**config.mk**
```make
export PLATFORM = ihp-sg13g2
export DESIGN_NAME = csa_resp_analyzer_flat
export DESIGN_NICKNAME = d
export VERILOG_FILES = /design/src/rtl/csa_resp_analyzer_if.sv /design/src/rtl/csa_resp_analyzer.sv /design/src/flat_wrapper.sv
export SDC_FILE = /design/constraint.sdc
export NUM_CORES = 1
export LEC_CHECK = 0
export BUFFER_PORTS_ARGS = -buffer_cell sg13g2_buf_2
export CORE_UTILIZATION = 30
export DETAILED_ROUTE_END_ITERATION = 7
export GPL_ROUTABILITY_DRIVEN = 0
export PLACE_DENSITY_LB_ADDON = 0.12
export SYNTH_ARGS = -nofsm -noshare
export SYNTH_HDL_FRONTEND = slang
export SYNTH_SLANG_ARGS = --single-unit
export TNS_END_PERCENT = 100
```
**constraint.sdc**
```tcl
create_clock -name clk -period 1.5 [get_ports clk]
set_input_delay 0.075 -clock clk [delete_from_list [all_inputs] [get_ports clk]]
set_output_delay 0.075 -clock clk [all_outputs]
set_load 0.02 [all_outputs]
```
**src/rtl/csa_resp_analyzer_if.sv**
```systemverilog
// Response-side bundle between the carry-select adder under test and its response analyzer.
// The master side drives test mode and responses; the slave side returns the committed repair.
interface csa_resp_analyzer_if #(
  parameter int unsigned NBLK = 4,
  parameter int unsigned RW   = 6
);
  logic                 test;
  logic [NBLK*RW-1:0]   actual_output;
  logic [RW-1:0]        desired_output;
  logic [2:0]           is;
  logic [NBLK-1:0]      ss;
  logic [NBLK-1:0]      comp;
  logic [3:0]           fault_cnt;
  logic                 multi_fault;
  logic                 done;

  modport master (
    output test, actual_output, desired_output,
    input  is, ss, comp, fault_cnt, multi_fault, done
  );

  modport slave (
    input  test, actual_output, desired_output,
    output is, ss, comp, fault_cnt, multi_fault, done
  );
endinterface

```
**src/rtl/csa_resp_analyzer.sv**
```systemverilog
// Self-test response analyzer: compares each adder block against the reference over a fixed
// window, then commits and holds an isolation/spare repair decision.
module csa_resp_analyzer #(
  parameter int unsigned NUM_VEC = 8,
  parameter int unsigned NBLK    = 4,
  parameter int unsigned RW      = 6
) (
  input logic               clk,
  input logic               init_n,
  csa_resp_analyzer_if.slave bus
);

  typedef enum logic [1:0] {StIdle, StRun, StDecide, StDone} state_e;

  state_e          state_q, state_d;
  logic [NBLK-1:0] fl_q, fl_d;
  logic [3:0]      mc_q [NBLK];
  logic [3:0]      mc_d [NBLK];
  logic [7:0]      vc_q, vc_d;

  logic [2:0]      is_q, is_d;
  logic [NBLK-1:0] ss_q, ss_d;
  logic [NBLK-1:0] comp_q, comp_d;
  logic [3:0]      fault_cnt_q, fault_cnt_d;
  logic            multi_fault_q, multi_fault_d;
  logic            done_q, done_d;

  logic [NBLK-1:0] mismatch;
  logic [2:0]      nfail;
  logic [1:0]      fail_idx;
  logic [3:0]      mc_max;

  // Any differing bit marks the block as failing for this sample.
  always_comb begin
    mismatch = '0;
    for (int k = 0; k < int'(NBLK); k++) begin
      mismatch[k] = (bus.actual_output[RW*k +: RW] != bus.desired_output);
    end
  end

  always_comb begin
    nfail    = '0;
    fail_idx = '0;
    mc_max   = '0;
    for (int k = 0; k < int'(NBLK); k++) begin
      if (fl_q[k]) begin
        nfail    = nfail + 3'd1;
        fail_idx = 2'(k);
      end
      if (mc_q[k] > mc_max) mc_max = mc_q[k];
    end
  end

  always_comb begin
    state_d       = state_q;
    fl_d          = fl_q;
    mc_d          = mc_q;
    vc_d          = vc_q;
    is_d          = is_q;
    ss_d          = ss_q;
    comp_d        = comp_q;
    fault_cnt_d   = fault_cnt_q;
    multi_fault_d = multi_fault_q;
    done_d        = done_q;

    unique case (state_q)
      StIdle: begin
        fl_d = '0;
        for (int k = 0; k < int'(NBLK); k++) mc_d[k] = '0;
        vc_d = '0;
        if (bus.test) state_d = StRun;
      end
      StRun: begin
        if (!bus.test) begin
          state_d = StIdle;
        end else begin
          for (int k = 0; k < int'(NBLK); k++) begin
            if (mismatch[k]) begin
              fl_d[k] = 1'b1;
              if (mc_q[k] != 4'd15) mc_d[k] = mc_q[k] + 4'd1;
            end
          end
          vc_d = vc_q + 8'd1;
          if (vc_q == 8'(NUM_VEC - 1)) state_d = StDecide;
        end
      end
      StDecide: begin
        comp_d      = fl_q;
        fault_cnt_d = mc_max;
        if (nfail == 3'd0) begin
          is_d          = 3'b000;
          ss_d          = '0;
          multi_fault_d = 1'b0;
        end else if (nfail == 3'd1) begin
          is_d          = {1'b1, fail_idx};
          ss_d          = NBLK'(1) << fail_idx;
          multi_fault_d = 1'b0;
        end else begin
          is_d          = 3'b011;
          ss_d          = '0;
          multi_fault_d = 1'b1;
        end
        done_d  = 1'b1;
        state_d = StDone;
      end
      StDone: begin
        // Committed repair stays on the muxes after test mode ends.
        if (!bus.test) begin
          done_d  = 1'b0;
          state_d = StIdle;
        end
      end
      default: state_d = StIdle;
    endcase
  end

  always_ff @(posedge clk or negedge init_n) begin
    if (!init_n) begin
      state_q       <= StIdle;
      fl_q          <= '0;
      for (int k = 0; k < int'(NBLK); k++) mc_q[k] <= '0;
      vc_q          <= '0;
      is_q          <= '0;
      ss_q          <= '0;
      comp_q        <= '0;
      fault_cnt_q   <= '0;
      multi_fault_q <= 1'b0;
      done_q        <= 1'b0;
    end else begin
      state_q       <= state_d;
      fl_q          <= fl_d;
      for (int k = 0; k < int'(NBLK); k++) mc_q[k] <= mc_d[k];
      vc_q          <= vc_d;
      is_q          <= is_d;
      ss_q          <= ss_d;
      comp_q        <= comp_d;
      fault_cnt_q   <= fault_cnt_d;
      multi_fault_q <= multi_fault_d;
      done_q        <= done_d;
    end
  end

  assign bus.is          = is_q;
  assign bus.ss          = ss_q;
  assign bus.comp        = comp_q;
  assign bus.fault_cnt   = fault_cnt_q;
  assign bus.multi_fault = multi_fault_q;
  assign bus.done        = done_q;

endmodule

```
**src/flat_wrapper.sv**
```systemverilog
// flat-port wrapper written by rule: the top's interface ports become plain ports
module csa_resp_analyzer_flat 
#(
  parameter int unsigned NUM_VEC = 8,
  parameter int unsigned NBLK    = 4,
  parameter int unsigned RW      = 6
)
  (clk, init_n, bus_test, bus_actual_output, bus_desired_output, bus_is, bus_ss, bus_comp, bus_fault_cnt, bus_multi_fault, bus_done);
  csa_resp_analyzer_if #(.NBLK(NBLK), .RW(RW)) bus_i ();
  input logic clk;
  input logic init_n;
  input wire logic [$bits(bus_i.test)-1:0] bus_test;
  input wire logic [$bits(bus_i.actual_output)-1:0] bus_actual_output;
  input wire logic [$bits(bus_i.desired_output)-1:0] bus_desired_output;
  output wire logic [$bits(bus_i.is)-1:0] bus_is;
  output wire logic [$bits(bus_i.ss)-1:0] bus_ss;
  output wire logic [$bits(bus_i.comp)-1:0] bus_comp;
  output wire logic [$bits(bus_i.fault_cnt)-1:0] bus_fault_cnt;
  output wire logic [$bits(bus_i.multi_fault)-1:0] bus_multi_fault;
  output wire logic [$bits(bus_i.done)-1:0] bus_done;
  assign bus_i.test = bus_test;
  assign bus_i.actual_output = bus_actual_output;
  assign bus_i.desired_output = bus_desired_output;
  assign bus_is = bus_i.is;
  assign bus_ss = bus_i.ss;
  assign bus_comp = bus_i.comp;
  assign bus_fault_cnt = bus_i.fault_cnt;
  assign bus_multi_fault = bus_i.multi_fault;
  assign bus_done = bus_i.done;
  csa_resp_analyzer #(.NUM_VEC(NUM_VEC), .NBLK(NBLK), .RW(RW)) u_core (.clk(clk), .init_n(init_n), .bus(bus_i));
endmodule
```
==> reports/results.txt, run 1 <==
First-pass DRT Iterations: 4
global route overflow: 0
internal power: 2450 uW
P per Cell Area: 473 nW/um2
routed wl Metal3: 5.45 mm
Relative slew margins: 0.876
mapped cell area: 5510 um2
Post-DRT Antenna Nets: 0
per-cell routed wire length: 23.1 um
root buf cell: buf_4
R2R Path Start: u_core.mc_q[13]$_DFFE_PN0P_
syn_nets: 408
Final Skew: 7.93 ps
setup violators final: 3
pins over their fanout limit: 0
first-pass GRT wire length: 19.5 mm
critical path startpoint category: register
Logic pwr share: 0.215
DR iter-0 viols: 104
largest net degree at the start of global routing: 9
Reg clk slew, reported paths: 50 ps
CP required: 1600 ps
ranking of synthesized cells by area: dfrbpq_1 42%, o21ai_1 5.4%, nor2_1 4.6%
max incr delay on CP: 230 ps
cts hold-fix bufs: 0
top_reg_cell synth: dfrbpq_1
CP Cell Sequence: nor2b_2, a221oi_1, nand4_1, nand4_1, nand3b_1, buf_4, a221oi_1, a21o_1, a21oi_2, o21ai_1
Mapped Cells: 375
Routed WL: 11.8 mm
Multi-input gate area: 2980 um2
Placed Area: 6470 um2
Tap Cells: 0
clock period minus worst slack: 1570 ps
gr usage total: 0.0581
Vias/cell: 5.76
clock power share: 0.173
WS Path Type: register to register
Die Y: 171 um
Hold Path Class: primary input to register
TritonCTS Buffers: 9
fin crit share: 1.05
Crit. Startpoint: u_core.mc_q[13]$_DFFE_PN0P_
starting density of the core: 0.309
endpoints failing hold: 0
yosys warns: 1
register share of total power: 0.612
Top delay family on crit path: compound AO/OA/AOI/OAI gates
maxcap violations: 0
endpoint type of the worst setup path: register
Inserted Diodes: 0
Worst Tran Pin Value: 310 ps
status: finished, violations left
worst path buffer plus inverter count: 1
HPWL Detailed: 9.69 mm
Max clock buf depth: 2
Metal2 wire length: 6.27 mm
initial antenna violation count: 0
Pleak: 0.720 uW
cell taking the most area after synthesis: dfrbpq_1
Yosys top cell area share: 0.418
CTS tree: built
mean post-synth cell area: 14.7 um2
final hold slack: 73.4 ps
worst-path maximum fanout: 4
fin area: 6690 um2
vias in the first global route: 3191
CTS H-tree depth: 3
Distinct cells, synth: 29
Net Sw Power: 718 uW
highest clock rate: 637 MHz
Arrival @ worst endpoint: 1660 ps
final core occ: 0.375
core area: 17800 um2
fill count: 1185
DRC Markers: 0
most common cell in the netlist: dfrbpq_1
Ports: 50
die area: 29100 um2
sw frac: 0.227
area grow syn2layout: 21.4%
Sink Count: 47
synthesized flop and latch total: 47
Metal4 WL: 68 um
sequential cell area fraction in the yosys report: 0.418
# rows: 35
Vias: 2942
Clk Latency, worst-skew pair: 230 ps
highest metal used: Metal4
layout cell share with drive strength beyond 1: 0.155
HP Start: bus_test
commonest cells in the netlist: 47 x dfrbpq_1, 35 x nor2_1, 33 x nand2_1, 33 x o21ai_1, 25 x a21oi_1
total power: 3160 uW
register area: 2310 um2
VDD IR-drop max: 0.00525 V
I/O Buffers: 49
Slowest-stage cell, CP: a221oi_1
max-slew violations: 0
failing checks: setup timing
die width: 171 um
Final WS setup: -68.7 ps
RSZ-0062 raised after global routing: yes
Final nets: 540
-- layer usage --
metal	vias up	global-route usage
Metal5	-	0
Metal2	1304	0.139
Metal1	1621	-
Metal4	0	0
Metal3	17	0.0969
-- final cells by class --
cell class                 instances  area share
inverter                          18      0.0146
sequential                        47       0.346
multi-input combinational        292       0.445
clock buffer                      14      0.0250
clock inverter                     1    0.000814
timing repair buffer             139       0.169
-- metrics by stage --
step	cells	setup slack [ps]	TNS [ps]
2_1_floorplan	375	-0.986	-0.986
3_3_place_gp	493	-53.8	-105
3_5_place_dp	493	-74.8	-148
4_1_cts	509	-72.8	-146
5_1_grt	511	-272	-695
6_report	511	-68.7	-150
-- cell usage in the layout, fill, tap and decap left out, types with 2 or more instances in the layout --
| master | synthesis | final |
|---|---|---|
| nor4_1 | 5 | 5 |
| and2_1 | 10 | 9 |
| a21oi_1 | 25 | 24 |
| xnor2_1 | 10 | 10 |
| dfrbpq_1 | 47 | 41 |
| nand3b_1 | 3 | 3 |
| buf_2 | 2 | 55 |
| dfrbpq_2 | 0 | 6 |
| buf_1 | 14 | 86 |
| buf_4 | 2 | 12 |
| o21ai_1 | 33 | 33 |
| or2_1 | 5 | 5 |
| and3_1 | 4 | 4 |
| inv_1 | 18 | 19 |
| a221oi_1 | 7 | 7 |
| a22oi_1 | 8 | 8 |
| nand4_1 | 13 | 13 |
| nor3_1 | 15 | 15 |
| and4_1 | 2 | 2 |
| a21o_1 | 15 | 15 |
| or4_1 | 2 | 2 |
| nor2_1 | 35 | 35 |
| xor2_1 | 17 | 17 |
| nand3_1 | 15 | 15 |
| nand2_1 | 33 | 32 |
| nor2b_1 | 15 | 14 |
| mux2_1 | 10 | 10 |
| nor2b_2 | 1 | 2 |
| nand2b_1 | 8 | 8 |
-- cell families (layout without fill, tap and decap cells) --
family	count (synthesis)	count (layout)	share of synthesized area
simple gates	167	167	0.269
buf+inv	36	172	0.0448
flops	47	47	0.418
mux	10	10	0.0329
compound gates	88	88	0.164
xor+xnor	27	27	0.0711
-- tightest hold or removal path: stages --
cell,delay (ps)
buf_2,90
nand4_1,60
o21ai_1,40
-- registers in the layout, indices dropped and copies added, names as in the netlist --
| signal | count |
|---|---|
| u_core.bus.is | 3 |
| u_core.bus.multi_fault | 1 |
| u_core.state_q | 2 |
| u_core.vc_q | 8 |
| u_core.bus.done | 1 |
| u_core.fl_q | 4 |
| u_core.bus.comp | 4 |
| u_core.bus.fault_cnt | 4 |
| u_core.bus.ss | 4 |
| u_core.mc_q | 16 |
-- path summary, 6_finish.rpt --
| kind | to | slack, ps | depth (start not counted) |
|---|---|---|---|
| worst max-delay path | u_core.bus.fault_cnt[0]$_DFFE_PN0P_ | -70 | 10 |
| worst min-delay path | u_core.vc_q[3]$_DFFE_PN0P_ | 70 | 3 |
| worst max register to register | u_core.bus.fault_cnt[0]$_DFFE_PN0P_ | -70 | 10 |
| worst min register to register | u_core.bus.ss[0]$_DFFE_PN0P_ | 290 | 2 |
| max in group asynchronous | u_core.bus.ss[1]$_DFFE_PN0P_ | 950 | 3 |
| min in group asynchronous | u_core.mc_q[12]$_DFFE_PN0P_ | 80 | 1 |
-- power groups by stage --
| stage | clock network (uW) | logic [uW] | registers, uW |
|---|---|---|---|
| after floorplan | 0 | 356 | 1990 |
| after global placement | 0 | 676 | 1960 |
| after detailed placement | 0 | 676 | 1960 |
| after CTS | 572 | 686 | 1940 |
| after global routing | 629 | 768 | 1950 |
| final | 548 | 680 | 1940 |
-- repair_timing --
| item | 4_1_cts | 5_1_grt |
|---|---|---|
| pin swaps | 13 | 11 |
| gates resized for setup | 6 | 4 |
| setup buffers | 1 | 2 |
| endpoints found under the setup margin | 3 | 4 |
| gates cloned | 0 | 0 |
Power figures use the tool's default switching activity.
==> run 2, diff against run 1 <==
- CELL_PAD_IN_SITES_DETAIL_PLACEMENT: default -> 0
- CELL_PAD_IN_SITES_GLOBAL_PLACEMENT: default -> 2
- CORE_UTILIZATION: 30 -> 33
==> run 2 against run 1 <==
The run still ends with setup timing unresolved; clock power is 3% higher; core utilization is 4.4 points higher; combinational power is 3.2% higher; sequential power hardly changed; critical path type unchanged; highest routed layer unchanged.
==> reports/results.txt, run 2 (synthesis gave the netlist of run 1 again) <==
Ports: 50 (unchanged)
Vias: 2968 (was 2942)
first-pass GRT wire length: 19.8 mm (was 19.5 mm)
Sink Count: 47 (unchanged)
TNS Setup: -299 ps (was -150 ps)
HPWL Detailed: 9.79 mm (was 9.69 mm)
# rows: 33 (was 35)
critical path startpoint category: register (unchanged)
Final nets: 543 (was 540)
die area: 27000 um2 (was 29100 um2)
most common cell after layout, fill and taps aside: buf_1 (unchanged)
CTS tree: built (unchanged)
cts hold-fix bufs: 0 (unchanged)
endpoint type of the worst setup path: register (unchanged)
layout cell share with drive strength beyond 1: 0.154 (was 0.155)
total power: 3200 uW (was 3160 uW)
Largest regs: u_core.mc_q (16), u_core.vc_q (8) (unchanged)
RSZ-0062 raised after global routing: yes (unchanged)
Inserted Diodes: 0 (unchanged)
max reg flops: 16 (unchanged)
clock period minus worst slack: 1620 ps (was 1570 ps)
routed wl Metal3: 5.85 mm (was 5.45 mm)
pins over their fanout limit: 0 (unchanged)
Top reg by flops: u_core.mc_q (unchanged)
Relative slew margins: 0.880 (was 0.876)
Arrival @ worst endpoint: 1740 ps (was 1660 ps)
Final Skew: 9.52 ps (was 7.93 ps)
global route overflow: 0 (unchanged)
starting density of the core: 0.343 (was 0.309)
failing checks: setup timing (unchanged)
worst-path maximum fanout: 8 (was 4)
Max clock buf depth: 2 (unchanged)
Tap Cells: 0 (unchanged)
setup violators final: 3 (unchanged)
Die Y: 164 um (was 171 um)
Clk Latency, worst-skew pair: 240 ps (was 230 ps)
I/O Buffers: 49 (unchanged)
Reg clk slew, reported paths: 50 ps (about the same)
Routed WL: 12.2 mm (was 11.8 mm)
P per Cell Area: 475 nW/um2 (was 473 nW/um2)
endpoints failing hold: 0 (unchanged)
commonest cells after routing, fill and taps aside: 89 x buf_1, 55 x buf_2, 42 x dfrbpq_1, 35 x nor2_1, 33 x o21ai_1 (was 86 x buf_1, 55 x buf_2, 41 x dfrbpq_1, 35 x nor2_1, 33 x o21ai_1)
fin crit share: 1.08 (was 1.05)
Vias/cell: 5.77 (was 5.76)
Pleak: 0.605 uW (was 0.720 uW)
Metal4 WL: 110 um (was 68 um)
highest clock rate: 616 MHz (was 637 MHz)
gr usage total: 0.0645 (was 0.0581)
CTS H-tree depth: 3 (unchanged)
CP required: 1610 ps (was 1600 ps)
largest net degree at the start of global routing: 9 (unchanged)
WS Path Type: register to register (unchanged)
die width: 164 um (was 171 um)
Metal2 wire length: 6.24 mm (was 6.27 mm)
Hold Path Class: primary input to register (unchanged)
per-cell routed wire length: 23.7 um (was 23.1 um)
vias in the first global route: 3159 (was 3191)
DRC Markers: 0 (unchanged)
Final WS setup: -124 ps (was -68.7 ps)
core area: 16000 um2 (was 17800 um2)
area grow syn2layout: 22.0% (was 21.4%)
TritonCTS Buffers: 9 (unchanged)
VDD IR-drop max: 0.00307 V (was 0.00525 V)
root buf cell: buf_4 (unchanged)
Worst Tran Pin Value: 302 ps (was 310 ps)
maxcap violations: 0 (unchanged)
DR iter-0 viols: 152 (was 104)
cell count after placement: 491 (was 493)
Post-DRT Antenna Nets: 0 (unchanged)
Non-Filler Instances: 514 (was 511)
First-pass DRT Iterations: 4 (unchanged)
max-slew violations: 0 (unchanged)
status: finished, violations left (unchanged)
initial antenna violation count: 0 (unchanged)
==> run 2: cell types whose count changed in the layout (fill, tap and decap cells not counted) <==
cell / before / now
dfrbpq_2: 6 / 5
a21oi_2: 1 / 2
a21oi_1: 24 / 23
buf_8: 0 / 1
buf_4: 12 / 11
dfrbpq_1: 41 / 42
buf_1: 86 / 89
==> run 2: worst paths after layout <==
kind / endpoint / cells after the start / slack [ps] / startpoint
hold / removal: u_core.vc_q[3]$_DFFE_PN0P_ / 3 / 60 / bus_test
hold reg to reg: u_core.bus.ss[3]$_DFFE_PN0P_ / 2 / 280 / u_core.bus.ss[3]$_DFFE_PN0P_
setup / recovery: u_core.bus.fault_cnt[0]$_DFFE_PN0P_ / 10 / -120 / u_core.mc_q[10]$_DFFE_PN0P_
min in group asynchronous: u_core.vc_q[2]$_DFFE_PN0P_ / 1 / 80 / init_n
setup reg to reg: u_core.bus.fault_cnt[0]$_DFFE_PN0P_ / 10 / -120 / u_core.mc_q[10]$_DFFE_PN0P_
max in group asynchronous: u_core.mc_q[7]$_DFFE_PN0P_ / 3 / 950 / init_n
==> run 2: cell type report <==
cell class                 instances  area [um2]
fill                            1043        9320
multi-input combinational        292        2980
sequential                        47        2310
timing repair buffer             142        1160
clock buffer                      14         167
inverter                          18        98.0
clock inverter                     1        5.44
==> run 2: worst max-delay path: stages, from the launching register on <==
cell,delay [ps]
dfrbpq_1,260
buf_2,130
nor2_1,40
a221oi_1,200
a21oi_1,100
nand3b_1,160
buf_2,120
or4_1,190
a21o_1,120
a21o_1,110
o21ai_1,70
==> run 2: timing repair <==
item | 4_1_cts | 5_1_grt
endpoints found under the hold margin | 0 | 0
pin swaps | 8 | 7
gates cloned | 0 | 0
resized for setup | 7 | 3
setup buffers | 7 | 1
setup endpoints to repair | 3 | 3
==> run 2: stage by stage <==
stage	setup slack, ps	instance area [um2]	util	hold slack (ps)
2_1_floorplan	-0.986	5520	-	172
3_3_place_gp	-97.7	6460	0.403	274
3_5_place_dp	-154	6460	0.403	276
4_1_cts	-113	6710	0.418	54.1
5_1_grt	-296	6720	0.419	61.8
6_report	-124	6720	0.419	63.6
==> run 2: power by group <==
part	internal, uW	switching [uW]
Clock	260	301
Sequential	1870	61.3
Combinational	316	386
==> run 2: routing by layer <==
| metal | track usage | part of all wire | vias to the layer above |
|---|---|---|---|
| Metal5 | 0 | 0 | - |
| Metal4 | 0.000681 | 0.0090 | 0 |
| Metal3 | 0.108 | 0.48 | 20 |
| Metal2 | 0.154 | 0.51 | 1318 |
| Metal1 | - | - | 1630 |
